File: src/rtl/div_ctrl.sv
// div_ctrl: multi-cycle restoring divider sequencer for the EX stage.
// Executes DIV (signed) / DIVU (unsigned) one quotient bit per cycle and
// returns {remainder, quotient} for the HI/LO write path.
//
// Ports:
//   clk           system clock, rising edge
//   rst           synchronous active-high reset
//   signed_div_i  1 = DIV (two's complement), 0 = DIVU
//   opdata1_i     dividend
//   opdata2_i     divisor
//   start_i       division request, held by EX until ready_o
//   annul_i       cancel request (flush/exception in EX)
//   result_o      {remainder, quotient}, registered
//   ready_o       result valid, registered
//   stallreq_o    combinational pipeline stall request
module div_ctrl #(
  parameter int unsigned DATA_W = 32,
  parameter int unsigned CNT_W  = 6
) (
  input  logic                  clk,
  input  logic                  rst,
  input  logic                  signed_div_i,
  input  logic [DATA_W-1:0]     opdata1_i,
  input  logic [DATA_W-1:0]     opdata2_i,
  input  logic                  start_i,
  input  logic                  annul_i,
  output logic [2*DATA_W-1:0]   result_o,
  output logic                  ready_o,
  output logic                  stallreq_o
);

  typedef enum logic [1:0] {
    ST_FREE   = 2'd0,
    ST_BYZERO = 2'd1,
    ST_ON     = 2'd2,
    ST_END    = 2'd3
  } state_t;

  state_t              state, state_nxt;
  logic [CNT_W-1:0]    cnt, cnt_nxt;
  logic [DATA_W-1:0]   dvd, dvd_nxt;   // dividend magnitude, shifted out MSB first
  logic [DATA_W-1:0]   dvs, dvs_nxt;   // divisor magnitude
  logic [DATA_W-1:0]   rem, rem_nxt;   // partial remainder
  logic [DATA_W-1:0]   quo, quo_nxt;   // quotient bits collected so far
  logic                neg_q, neg_q_nxt;
  logic                neg_r, neg_r_nxt;
  logic [2*DATA_W-1:0] result_nxt;
  logic                ready_nxt;

  // One restoring step: shift in next dividend bit, trial-subtract divisor.
  // The compare is done at DATA_W+1 bits so the shifted-out carry counts;
  // when it succeeds the true difference is below the divisor, so the
  // low DATA_W bits of the subtraction are exact.
  logic [DATA_W:0]   partial;
  logic              trial_ge;
  logic [DATA_W-1:0] trial_diff;

  assign partial    = {rem, dvd[DATA_W-1]};
  assign trial_ge   = partial >= {1'b0, dvs};
  assign trial_diff = partial[DATA_W-1:0] - dvs;

  // Stall EX while a request is outstanding and not yet answered.
  assign stallreq_o = rst ? 1'b0 : (start_i & ~ready_o & ~annul_i);

  // State and datapath registers.
  always_ff @(posedge clk) begin
    if (rst) begin
      state    <= ST_FREE;
      cnt      <= '0;
      dvd      <= '0;
      dvs      <= '0;
      rem      <= '0;
      quo      <= '0;
      neg_q    <= 1'b0;
      neg_r    <= 1'b0;
      result_o <= '0;
      ready_o  <= 1'b0;
    end else begin
      state    <= state_nxt;
      cnt      <= cnt_nxt;
      dvd      <= dvd_nxt;
      dvs      <= dvs_nxt;
      rem      <= rem_nxt;
      quo      <= quo_nxt;
      neg_q    <= neg_q_nxt;
      neg_r    <= neg_r_nxt;
      result_o <= result_nxt;
      ready_o  <= ready_nxt;
    end
  end

  // Next-state and datapath/output update.
  always_comb begin
    state_nxt  = state;
    cnt_nxt    = cnt;
    dvd_nxt    = dvd;
    dvs_nxt    = dvs;
    rem_nxt    = rem;
    quo_nxt    = quo;
    neg_q_nxt  = neg_q;
    neg_r_nxt  = neg_r;
    result_nxt = result_o;
    ready_nxt  = ready_o;

    case (state)
      ST_FREE: begin
        result_nxt = '0;
        ready_nxt  = 1'b0;
        if (start_i && !annul_i) begin
          // Signed mode works on magnitudes; 0x80.. maps to itself, which
          // is the correct unsigned magnitude.
          dvd_nxt   = (signed_div_i && opdata1_i[DATA_W-1]) ? DATA_W'(-opdata1_i) : opdata1_i;
          dvs_nxt   = (signed_div_i && opdata2_i[DATA_W-1]) ? DATA_W'(-opdata2_i) : opdata2_i;
          neg_q_nxt = signed_div_i & (opdata1_i[DATA_W-1] ^ opdata2_i[DATA_W-1]);
          neg_r_nxt = signed_div_i & opdata1_i[DATA_W-1];
          rem_nxt   = '0;
          quo_nxt   = '0;
          cnt_nxt   = '0;
          state_nxt = (opdata2_i == '0) ? ST_BYZERO : ST_ON;
        end
      end

      ST_BYZERO: begin
        // cnt gives the divide-by-zero path its two-edge latency.
        if (cnt == '0) begin
          cnt_nxt = CNT_W'(1);
        end else begin
          cnt_nxt    = '0;
          result_nxt = '0;
          ready_nxt  = 1'b1;
          state_nxt  = ST_END;
        end
      end

      ST_ON: begin
        if (annul_i) begin
          result_nxt = '0;
          ready_nxt  = 1'b0;
          cnt_nxt    = '0;
          state_nxt  = ST_FREE;
        end else if (cnt != CNT_W'(DATA_W)) begin
          dvd_nxt = {dvd[DATA_W-2:0], 1'b0};
          rem_nxt = trial_ge ? trial_diff : partial[DATA_W-1:0];
          quo_nxt = {quo[DATA_W-2:0], trial_ge};
          cnt_nxt = cnt + CNT_W'(1);
        end else begin
          // Sign correction; negating zero yields zero.
          result_nxt = {(neg_r ? DATA_W'(-rem) : rem), (neg_q ? DATA_W'(-quo) : quo)};
          ready_nxt  = 1'b1;
          cnt_nxt    = '0;
          state_nxt  = ST_END;
        end
      end

      ST_END: begin
        if (!start_i) begin
          result_nxt = '0;
          ready_nxt  = 1'b0;
          state_nxt  = ST_FREE;
        end
      end

      default: begin
        state_nxt = ST_FREE;
      end
    endcase
  end

endmodule

File: config.mk
export PLATFORM = asap7
export DESIGN_NAME = div_ctrl
export DESIGN_NICKNAME = d
export VERILOG_FILES = /design/src/rtl/div_ctrl.sv
export SDC_FILE = /design/constraint.sdc
export NUM_CORES = 1
export LEC_CHECK = 0
export ABC_AREA = 0
export BUFFER_PORTS_ARGS = -buffer_cell BUFx2_ASAP7_75t_R
export CAP_MARGIN = 10
export CORE_AREA = 1.2 1.2 22.7 22.9
export CORNER = BC
export CTS_CLUSTER_DIAMETER = 15
export CTS_CLUSTER_SIZE = 14
export DETAILED_ROUTE_END_ITERATION = 12
export DIE_AREA = 0 0 23.9 24.1
export PLACE_DENSITY = 0.74
export SKIP_LAST_GASP = 1
export SLEW_MARGIN = 20
export SYNTH_ARGS = -nofsm -noshare
export SYNTH_HDL_FRONTEND = slang
export SYNTH_SLANG_ARGS = --single-unit
File: constraint.sdc
# times in ps, capacitances in fF
create_clock -name clk -period 840 [get_ports clk]
set_input_delay 168 -clock clk [delete_from_list [all_inputs] [get_ports clk]]
set_output_delay 168 -clock clk [all_outputs]
set_load 0.5 [all_outputs]
[Word-level counts from Yosys, hierarchy flattened]
Index checks and enable logic that the tools add are counted.
Word-level totals
  register bits after elaboration: 203
  word-level logic and storage cells: 87
Cells by class
  $add $sub $neg: 6
  order comparisons: 1
  eq/ne operators: 10
  multiplexer cells: 39
  bitwise operators: 7
  reductions and logical operators: 14
Operators by type and width (number)
  32-bit 2-to-1 mux: 13
  64-bit 2-to-1 mux: 4
  64-bit one-hot mux with 4 select lines: 1
  32-bit one-hot mux with 2 select lines: 3
  32-bit negator: 4
  33-bit by 32-bit greater-or-equal comparator with 1-bit output: 1
  32-bit logical NOT: 1
  32-bit subtractor: 1
  6-bit 2-to-1 mux: 3
  6-bit one-hot mux with 3 select lines: 1
  2-bit 2-to-1 mux: 6
  2-bit != test, second input constant: 5
  2-bit one-hot mux with 4 select lines: 1
  4-bit AND reduction: 2
  6-bit by 1-bit adder with 6-bit output, second input constant: 1
  6-bit logical NOT: 1
  1-bit 2-to-1 mux: 6
  6-bit != test, second input constant: 1
  1-bit bitwise AND: 4
  2-bit == test, second input constant: 2
  1-bit one-hot mux with 4 select lines: 1
  2-bit AND reduction: 2
  1-bit logical AND: 3
  3-bit != test, second input constant: 1
  8 further kinds: 9

[Depth between registers and ports, before layout]
Gate-level depths: netlist of run 1.
  word-level depth: 5
  mapped depth: 13
  mapped depth without buffers: 13

[Worst setup path after synthesis of run 1]
Ideal clock, no wire load.
  path type: input -> register
  start: input opdata1_i[4]
  end: register dvd[30]
  library setup time: 15.2 ps
  data arrival time: 477.7 ps
  required time: 824.8 ps
  path slack: 347.1 ps
  stages on the path: 11
  cell sequence: OR5x1 OR2x2 OR5x1 OR5x1 BUFx2 OR5x1 OR4x1 OR3x1 OA21x2 XOR2x2 OA211x2
Between the ends
  cells in the longest elaborated chain, start to end: 4
Ends and longest elaborated chain
  start, declared: line 23  | input logic [DATA_W-1:0] opdata1_i,
  32-bit negator: line 112  | dvd_nxt = (signed_div_i && opdata1_i[DATA_W-1]) ? DATA_W'(-opdata1_i) : opdata1_i;
  32-bit 2-to-1 mux: line 112
  32-bit 2-to-1 mux: line 109  | if (start_i && !annul_i) begin
  32-bit one-hot mux with 2 select lines: line 105  | case (state)
  end signal, assigned: line 81  | dvd <= dvd_nxt;
  end, declared: line 41  | logic [DATA_W-1:0] dvd, dvd_nxt;
Every way passes these cells. The select of a mux whose other input is x is not followed.
A chain may end at the register's enable or synchronous reset.

[Final worst setup path of run 1]
  start: input rst
  end: output stallreq_o
Between the ends
  cells in the longest elaborated chain, start to end: 1
Ends and longest elaborated chain
  start, declared: line 21  | input logic rst,
  1-bit 2-to-1 mux: line 63  | assign stallreq_o = rst ? 1'b0 : (start_i & ~ready_o & ~annul_i);
  end, declared: line 29  | output logic stallreq_o
Every way passes these cells.

==> out/qor.csv, run 1 <==
stage,metric,value,unit
run_status,status,finished clean,
global_route,global route overflow,0,
layout,layout filler cell count,2227,
floorplanning,die area,576,um^2
detailed_routing,antenna-violating nets left,0,
pwr,Seq pwr share,0.332,
pwr,Lkg Pwr,0.155,uW
synth,"Net Count, Synth",1681,
pwr,Gate power share,0.427,
layout,P&R area growth vs syn,6.04,%
cts,Clock Latency Late Sink,67,ps
worst_hold_path,Worst Hold Path Cells,1,
cts,"CTS clk-pin slew, worst paths",9,ps
cts,Post-CTS Setup Inserts,0,
cts,CTS buffer count,18,
worst_hold_path,WHS Endpoint,result_o[15],
run,Max Cap Viol,0,
layout,diodes inserted,0,
synth,"area leader, netlist",DFFHQNx1,
place,"worst slack, placed",316,ps
detailed_routing,WL final,4.32,mm
detailed_routing,vias post-DR,14700,
cts,# hold bufs at CTS,0,
setup_path,critical path type,in2out,
sta,Final Hold Fails,0,
cts,CTS Sinks,203,
setup_path,CP Launch Type,input pin,
cts,depth of the CTS H-tree,1,
pwr,P_sw,447,uW
cts,clk buf depth,3,
pwr,Max VDD drop,2.76,mV
setup_path,Reg2Reg Setup Slack,395,ps
floorplanning,initial core utilization,0.447,
sta,worst-margin pin slew,240,ps
floorplanning,core box area,457,um^2
setup_path,"Max FO, Critical Path",28,
place,I/O Buffers,134,
sta,Max Freq,2170,MHz
floorplanning,Row Count,79,
detailed_routing,Starting DRT DRC Count,417,
layout,Layout Nets,1722,
synth,Syn. warnings,1,
sta,Clock Skew,6.32,ps
detailed_routing,drt drc,0,
sta,Final Cycle Share,0.548,
sta,RSZ-0062 raised after global routing,no,
synth,Mean Syn Cell Area,0.127,um^2
worst_hold_path,Hold Startpoint,result_o[15],
place,HPWL Detailed,3.20,mm
synth,sequential share of the synthesized area,0.290,
sta,setup TNS,0,ps
cts,CTS tree,done,
layout,fraction of layout cells with a size suffix above 1,0.432,
synth,Synth Cell Area,204,um^2
setup_path,reg2reg end,rem[16],
sta,Pins Over Slew Limit,0,
place,placer congestion estimate,0.600,
synth,top-area cell type share of the netlist area,0.290,
sta,setup ws final,380,ps
place,Post-DP Area,210,um^2
setup_path,reg-to-reg startpoint,rem[0],
setup_path,CP Data Required Time,672,ps
worst_hold_path,Min-Delay Path Class,reg2reg,
sta,"Setup violations, final",0,
pwr,switching part of the total power,0.327,
synth,top area cells in the synthesized netlist,"DFFHQNx1 (29%), XNOR2x2 (12%), OA21x2 (5.5%)",
synth,cell count after synthesis,1611,
floorplanning,I/O Pins,135,
synth,ys flop type,DFFHQNx1,
sta,Max-Slew Margin vs Limit,0.249,
setup_path,R2R depth,10,
layout,fin area,217,um^2
cts,Root Buffer Master,BUFx8,
sta,post-route minimum period,460,ps
detailed_routing,TritonRoute pass-1 iters,4,
detailed_routing,vias per cell,8.15,
pwr,Final Total Pwr,1360,uW
setup_path,critical path arrival,292,ps
global_route,Total Routing Usage GR,0.0866,
global_route,largest net degree at the start of global routing,91,
global_route,first-pass GRT wire length,6.67,mm
synth,"Async S/R FF share, synth",0,
sta,Fin Hold WS,35.4,ps
pwr,Clk pwr share,0.241,
floorplanning,die width,23.9,um
setup_path,crit end category,output port,
pwr,Internal,918,uW
floorplanning,Die Y,24.1,um
global_route,vias in the first global route,12900,
synth,Netlist cell types,40,
synth,"FF+latch count, synth",203,
cts,Resized cells post-CTS,0,
detailed_routing,post-DR wirelength/cell,2.39,um
pwr,pwr/cell area,6300,nW/um^2
## power by group through the flow
stage | Combinational, uW | Sequential [uW] | Clock (uW)
6_report | 583 | 453 | 329
4_1_cts | 578 | 453 | 331
3_3_place_gp | 571 | 463 | 0
2_1_floorplan | 538 | 446 | 0
5_1_grt | 605 | 455 | 342
3_5_place_dp | 576 | 463 | 0
## registers in the layout, summed over array words and instances (netlist names), 2 cells and up
signal and cells:
quo 32, dvs 32, result_o 64, cnt 6, rem 32, dvd 32, state 2
## cells by family (layout without fill, tap and decap cells)
logic type,count (synthesis),after routing,share of synthesized area
buffers and inverters,243,284,0.0700
AOI/OAI and AO/OA,465,465,0.258
adders and majority gates,17,17,0.0113
DFF,203,203,0.290
and+or+nand+nor,483,483,0.214
xor gates and xnor gates,200,200,0.157
## cell usage in the layout (no fill, tap or decap), types with 12 or more instances in the layout
| cell type | count |
|---|---|
| AND2x2 | 85 |
| AND3x1 | 75 |
| AND4x1 | 20 |
| AO21x1 | 111 |
| AO221x1 | 13 |
| AO32x1 | 41 |
| AOI21x1 | 16 |
| BUFx16f | 18 |
| BUFx2 | 134 |
| DFFHQNx1 | 203 |
| INVx1 | 123 |
| MAJx2 | 16 |
| NAND2x1 | 92 |
| NOR2x1 | 74 |
| OA211x2 | 95 |
| OA21x2 | 111 |
| OAI21x1 | 12 |
| OAI22x1 | 35 |
| OR2x2 | 25 |
| OR3x1 | 71 |
| XNOR2x2 | 159 |
| XOR2x2 | 41 |
## worst max-delay path by stage
stage                             from          to  slack, ps
after global routing               rst  stallreq_o        374
after floorplan           opdata1_i[4]     dvd[30]        347
final                              rst  stallreq_o        380
after global placement    opdata2_i[3]    state[1]        319
after CTS                          rst  stallreq_o        374
after detailed placement  opdata2_i[3]    state[1]        316
## Yosys cell counts, types with 2 or more instances
library cell  count
NOR3x1            3
OAI21x1          12
XOR2x2           41
AOI211x1          8
OA222x2           3
OR5x1            11
OR3x2             5
AO211x2           3
DFFHQNx1        203
AND4x1           20
OA21x2          111
OAI22x1          35
AND5x1            7
OA31x2            5
OR2x2            25
AO22x1            8
INVx1           124
AND2x2           85
AO221x1          13
OR3x1            71
XNOR2x2         159
AOI21x1          16
OA211x2          95
AO21x1          111
BUFx2           115
NOR2x1           74
MAJx2            16
NAND3x1           2
AOI221x1          3
AO32x1           41
OR4x1             9
BUFx4f            3
AND3x1           75
NAND2x1          93
## per-stage QoR
step	utilization	cells
2_1_floorplan	-	1611
3_3_place_gp	0.460	1788
3_5_place_dp	0.460	1788
4_1_cts	0.473	1808
5_1_grt	0.474	1810
6_report	0.474	1810
## per-layer routing
| metal | routed length [um] | track usage | vias to the layer above |
|---|---|---|---|
| M1 | - | - | 5701 |
| M2 | 1790 | 0.221 | 8037 |
| M3 | 1980 | 0.163 | 889 |
| M4 | 402 | 0.0180 | 117 |
| M5 | 150 | 0.0209 | 2 |
| M6 | 0 | 0 | 0 |
| M7 | 0 | 0 | - |
## area by class of cell
cell class / count / area [um^2] / share of cell area
Tap cell: 158 / 4.61 / 0.0213
Sequential cell: 203 / 59.2 / 0.273
Clock inverter: 1 / 0.117 / 0.000538
Multi-Input combinational cell: 1165 / 131 / 0.604
Inverter: 124 / 5.44 / 0.0251
Timing Repair Buffer: 140 / 10.8 / 0.0497
Clock buffer: 19 / 5.66 / 0.0261
## critical path, stage by stage
cell and delay [ps]:
BUFx2 33, INVx2 46, AND4x1 28, BUFx2 14
(Power assumes the default switching activity.)
==> run 2: changes to the inputs <==
==> constraint.sdc (replaced) <==
# times in ps, capacitances in fF
create_clock -name clk -period 480 [get_ports clk]
set_input_delay 96 -clock clk [delete_from_list [all_inputs] [get_ports clk]]
set_output_delay 96 -clock clk [all_outputs]
set_load 0.5 [all_outputs]
==> out/qor.csv, run 2 (synthesis gave the netlist of run 1 again) <==
stage,metric,value,unit,change
floorplanning,I/O Pins,135,,unchanged
setup_path,crit-path most repeated cell,OR5x1,,
global_route,vias in the first global route,13200,,+2.4%
worst_hold_path,Min-Delay Path Class,reg2reg,,
place,I/O Buffers,134,,unchanged
pwr,Seq pwr share,0.332,,about the same
cts,CTS buffer count,18,,unchanged
layout,"most common cell after layout, fill and taps aside",DFFHQNx1,,
detailed_routing,drt drc,0,,unchanged
cts,"CTS clk-pin slew, worst paths",10,ps,about the same
layout,post-layout instance count excluding filler cells,1815,,+0.28%
layout,"commonest cells after routing, fill and taps aside","DFFHQNx1 (203), XNOR2x2 (159), BUFx2 (134)",,
sta,Max-Slew Margin vs Limit,0.355,,+0.106
layout,post-layout util,0.474,,about the same
cts,depth of the CTS H-tree,1,,unchanged
setup_path,cell family with most CP delay,simple AND/OR/NAND/NOR gates,,
setup_path,CP Launch Type,input pin,,
layout,max reg flops,64,,unchanged
place,HPWL Detailed,3.24,mm,+1.3%
layout,diodes inserted,0,,unchanged
cts,CTS tree,done,,
sta,RSZ-0062 raised after global routing,no,,
run,Max Cap Viol,0,,unchanged
pwr,Lkg Pwr,0.155,uW,+0.10%
detailed_routing,Starting DRT DRC Count,436,,+4.6%
pwr,Internal,1600,uW,+74%
detailed_routing,vias post-DR,14600,,-0.87%
layout,fraction of layout cells with a size suffix above 1,0.434,,+0.00171
setup_path,CP cell instances,BUFx2 -> OR5x2 -> OR5x1 -> OR5x1 -> OR5x1 -> OR5x1 -> OR3x2 -> OR4x1 -> OA21x2 -> OR3x1 -> AND3x2,,
sta,setup TNS,0,ps,unchanged
sta,Max Freq,2600,MHz,
sta,"Setup violations, final",0,,unchanged
sta,Pins Over Slew Limit,0,,unchanged
sta,worst-margin pin slew,207,ps,-33.8 ps
setup_path,crit end category,flip-flop,,
floorplanning,die area,576,um^2,unchanged
place,Placed Cells incl. Taps,1795,,+0.39%
floorplanning,die width,23.9,um,unchanged
place,placer congestion estimate,0.588,,-2.0%
cts,Post-CTS Setup Inserts,0,,unchanged
setup_path,critical path type,in2reg,,
pwr,Max VDD drop,4.34,mV,+57%
detailed_routing,vias per cell,8.05,,-1.1%
sta,Clock Skew,7.06,ps,+0.742 ps
global_route,global route overflow,0,,unchanged
setup_path,Worst path slowest cell,OR5x1,,
pwr,switching part of the total power,0.329,,+0.00173
run_status,status,finished clean,,
sta,Final Hold Fails,0,,unchanged
floorplanning,Row Count,79,,unchanged
cts,# hold bufs at CTS,0,,unchanged
layout,Layout Nets,1727,,+0.29%
layout,area occupied by multi-input gates,131,um^2,unchanged
detailed_routing,post-DR wirelength/cell,2.39,um,+0.12%
detailed_routing,antenna-violating nets left,0,,unchanged
cts,CTS Sinks,203,,unchanged
pwr,P_sw,785,uW,+76%
pwr,pwr/cell area,11000,nW/um^2,+75%
cts,Root Buffer Master,BUFx8,,
floorplanning,Die Y,24.1,um,unchanged
global_route,first-pass GRT wire length,6.72,mm,+0.75%
floorplanning,initial core utilization,0.447,,unchanged
cts,clk buf depth,3,,unchanged
setup_path,"Max FO, Critical Path",4,,-86%
detailed_routing,WL final,4.34,mm,+0.39%
setup_path,critical path arrival,442,ps,+150 ps
setup_path,CP Data Required Time,537,ps,-135 ps
setup_path,critical path's largest stage delay,44,ps,-2 ps
layout,layout filler cell count,2277,,+2.2%
detailed_routing,TritonRoute pass-1 iters,4,,unchanged
global_route,largest net degree at the start of global routing,74,,-19%
layout,register area,59.2,um^2,unchanged
layout,P&R area growth vs syn,6.05,%,about the same
sta,Final Cycle Share,0.802,,
pwr,Clk pwr share,0.242,,about the same
sta,post-route minimum period,385,ps,
cts,Resized cells post-CTS,0,,unchanged
floorplanning,core box area,457,um^2,unchanged
setup_path,crit path buf inv count,1,,-2
global_route,Total Routing Usage GR,0.0871,,+0.000542
cts,Clock Latency Late Sink,66,ps,about the same
layout,Biggest register,result_o,,
pwr,Gate power share,0.426,,about the same
run 2: cell count changes in the layout (fill, tap and decap cells not counted), sizes merged:
cell,change
BUF,+5
run 2: final cells by class:
| class | instances | area share |
|---|---|---|
| Clock buffer | 19 | 0.0261 |
| Clock inverter | 1 | 0.000538 |
| Inverter | 124 | 0.0251 |
| Multi-Input combinational cell | 1165 | 0.604 |
| Sequential cell | 203 | 0.273 |
| Tap cell | 158 | 0.0213 |
| Timing Repair Buffer | 145 | 0.0498 |
run 2: worst paths after layout:
path           startpoint      endpoint  slack (ps)  cells after the start
max          opdata2_i[3]      state[1]          95                     11
min          result_o[17]  result_o[17]          35                      1
max reg2reg        rem[3]  result_o[62]         110                     10
min reg2reg  result_o[17]  result_o[17]          35                      1
run 2: worst reg2reg max path, stage by stage (launching register included):
cell      delay [ps]
DFFHQNx1          60
AND5x1            42
AND4x1            35
AND5x1            40
AND4x1            39
AND5x1            39
AND3x1            27
AO21x1            19
OA21x2            18
XNOR2x2           26
OAI22x1           10
run 2: power groups by stage:
stage	logic, uW	registers [uW]	clock network (uW)
final	1020	793	577
after global placement	1000	810	0
after CTS	1010	793	582
after floorplan	941	780	0
after global routing	1060	796	600
after detailed placement	1010	811	0
run 2: per-layer routing:
layer	GRT usage	share of wire	wire, um
M7	0	0	0
M6	0	0	0
M5	0.0185	0.031	136
M4	0.0163	0.082	354
M3	0.170	0.47	2030
M2	0.219	0.42	1810
run 2: stage by stage:
stage	area [um^2]	hold WS [ps]	total power [uW]	setup slack, ps
floorplan	204	34.3	1720	59.1
global placement	211	35.2	1810	31.6
detailed placement	211	35.3	1820	29.3
CTS	217	35.6	2390	97.1
global route	217	36.8	2450	90.5
finish	217	35.4	2390	95.1
==> run 3: changes to the inputs <==
--- a/config.mk
+++ b/config.mk
@@ -14,7 +14,7 @@
 export CTS_CLUSTER_SIZE = 14
 export DETAILED_ROUTE_END_ITERATION = 12
 export DIE_AREA = 0 0 23.9 24.1
-export PLACE_DENSITY = 0.74
+export PLACE_DENSITY = 0.77
 export SKIP_LAST_GASP = 1
 export SLEW_MARGIN = 20
 export SYNTH_ARGS = -nofsm -noshare
==> constraint.sdc (replaced) <==
# times in ps, capacitances in fF
create_clock -name clk -period 326 [get_ports clk]
set_input_delay 65.2 -clock clk [delete_from_list [all_inputs] [get_ports clk]]
set_output_delay 65.2 -clock clk [all_outputs]
set_load 0.5 [all_outputs]
==> out/qor.csv, run 3 (synthesis gave the netlist of run 1 again) <==
stage,metric,value,unit,change
layout,"most common cell after layout, fill and taps aside",DFFHQNx1,,
floorplanning,Die Y,24.1,um,unchanged
layout,Biggest register,result_o,,
setup_path,CP Launch Type,flip-flop,,
detailed_routing,antenna-violating nets left,0,,unchanged
cts,depth of the CTS H-tree,1,,unchanged
floorplanning,die width,23.9,um,unchanged
layout,Layout Nets,1842,,+6.7%
global_route,first-pass GRT wire length,7.11,mm,+5.8%
cts,clk buf depth,3,,unchanged
setup_path,R2R depth,13,,+3
place,HPWL Detailed,3.55,mm,+9.4%
cts,CTS Sinks,203,,unchanged
floorplanning,initial core utilization,0.447,,unchanged
layout,"commonest cells after routing, fill and taps aside","DFFHQNx1 (201), XNOR2x2 (159), BUFx2 (134)",,
sta,Max Freq,3110,MHz,
detailed_routing,Routed M4 length,478,um,+35%
pwr,Lkg Pwr,0.170,uW,+9.4%
sta,post-route minimum period,321,ps,
floorplanning,die area,576,um^2,unchanged
cts,CTS tree,done,,
cts,Clock Latency Late Sink,69,ps,+4 ps
global_route,vias in the first global route,13800,,+4.4%
sta,Final Hold Fails,0,,unchanged
cts,CTS buffer count,18,,unchanged
setup_path,CP Data Required Time,383,ps,-154 ps
setup_path,critical path's largest stage delay,38,ps,-5 ps
sta,setup ws final,4.87,ps,-90.2 ps
run,Max Cap Viol,0,,unchanged
setup_path,CP cell instances,INVx1 -> NAND2x1 -> FAx1 -> INVx1 -> MAJx2 -> OA211x2 -> OR2x2 -> AO21x1 -> AO32x1 -> OA21x2 -> OR4x1 -> XNOR2x2 -> AO32x1,,
place,Placed Cells incl. Taps,1910,,+6.4%
place,I/O Buffers,134,,unchanged
global_route,global route overflow,0,,unchanged
setup_path,Reg2Reg Setup Slack,5,ps,-105 ps
global_route,largest net degree at the start of global routing,67,,-9.5%
sta,Max-Slew Margin vs Limit,0.552,,+0.198
worst_hold_path,Hold Startpoint,opdata2_i[21],,
sta,Fin Hold WS,22.5,ps,-12.9 ps
setup_path,reg-to-reg startpoint,dvs[0],,
sta,"Setup violations, final",0,,unchanged
layout,diodes inserted,0,,unchanged
layout,max reg flops,64,,unchanged
run_status,status,finished clean,,
worst_hold_path,WHS Endpoint,dvs[21],,
floorplanning,I/O Pins,135,,unchanged
setup_path,critical path type,reg2reg,,
layout,fraction of layout cells with a size suffix above 1,0.475,,+0.0413
layout,post-layout instance count excluding filler cells,1930,,+6.3%
pwr,Final Total Pwr,3640,uW,+52%
pwr,pwr/cell area,16000,nW/um^2,+45%
sta,Pins Over Slew Limit,0,,unchanged
setup_path,Worst path slowest cell,DFFHQNx1,,
setup_path,crit end category,flip-flop,,
worst_hold_path,Min-Delay Path Class,in2reg,,
pwr,Max VDD drop,6.88,mV,+58%
sta,Clock Skew,7.51,ps,+0.454 ps
detailed_routing,vias post-DR,15300,,+5.0%
detailed_routing,post-DR wirelength/cell,2.39,um,-0.13%
layout,P&R area growth vs syn,11.6,%,
detailed_routing,DR WL M3,2.16,mm,+6.5%
place,placer congestion estimate,0.611,,+3.9%
setup_path,reg2reg end,rem[26],,
place,"worst slack, placed",-39.8,ps,-69.1 ps
setup_path,"Max FO, Critical Path",3,,-1
detailed_routing,vias per cell,7.95,,-1.3%
detailed_routing,TritonRoute pass-1 iters,4,,unchanged
setup_path,critical path arrival,378,ps,-64 ps
global_route,Total Routing Usage GR,0.0931,,+0.00596
cts,Root Buffer Master,BUFx8,,
sta,RSZ-0062 raised after global routing,no,,
cts,"CTS clk-pin slew, worst paths",13,ps,+3 ps
floorplanning,core box area,457,um^2,unchanged
floorplanning,Row Count,79,,unchanged
detailed_routing,Starting DRT DRC Count,405,,-7.1%
sta,Final Cycle Share,0.985,,
sta,worst-margin pin slew,143,ps,-63.3 ps
layout,post-layout util,0.499,,+0.0247
detailed_routing,DRT M2 WL,1.83,mm,+0.99%
cts,# hold bufs at CTS,0,,unchanged
detailed_routing,drt drc,0,,unchanged
worst_hold_path,Worst Hold Path Cells,3,,+2
detailed_routing,WL final,4.61,mm,+6.2%
## run 3: cell count changes in the layout (fill, tap and decap cells not counted), moves of 2 or more
cell	change
DFFHQNx1	-2
AND5x1	-3
AND5x2	+3
BUFx6f	+5
DFFHQNx2	+2
BUFx3	+110
## run 3: worst max-delay path by stage
stage                     slack [ps]  cells after the start         start            to
after global placement           -37                     11  opdata1_i[1]       dvd[30]
final                              5                     13        dvs[0]       rem[26]
after floorplan                  -40                     11  opdata1_i[1]       dvd[30]
after CTS                          5                     10        rem[4]  result_o[62]
after detailed placement         -40                     11  opdata1_i[1]       dvd[30]
after global routing             0.8                     10        rem[3]  result_o[62]
## run 3: routing by layer
metal,GRT usage,part of all wire
M6,0,0
M4,0.0205,0.10
M3,0.182,0.47
M5,0.0198,0.029
M2,0.231,0.40
M7,0,0
## run 3: repair_timing
item,in CTS,in global routing
setup endpoints to repair,0,10
gates resized for setup,0,2
setup buffers,0,0
## run 3: critical path: cells and delay by family, from the launching register on
| kind | cells | cell delay, ps |
|---|---|---|
| xor gates and xnor gates | 1 | 22 |
| and+or+nand+nor | 3 | 62 |
| buffers and inverters | 2 | 25 |
| DFF | 1 | 38 |
| AOI/OAI and AO/OA | 5 | 111 |
| adders and majority gates | 2 | 47 |
## run 3: area by class of cell
class	instances	area (um^2)
Fill cell	2256	229
Multi-Input combinational cell	1165	132
Sequential cell	203	59.2
Timing Repair Buffer	260	21.1
Inverter	124	5.45
Clock buffer	18	5.34
Tap cell	158	4.61
Clock inverter	2	0.671
## run 3: through the flow
| step | TNS [ps] | cell area [um^2] |
|---|---|---|
| after floorplan | -247 | 205 |
| after global placement | -202 | 222 |
| after detailed placement | -223 | 222 |
| after CTS | 0 | 228 |
| after global routing | 0 | 228 |
| final | 0 | 228 |
## run 3: report_power, final
part	internal [uW]	leakage [uW]	switching, uW
combinational	880	0.131	765
clock	478	0.00578	381
sequential	1070	0.0334	64.7
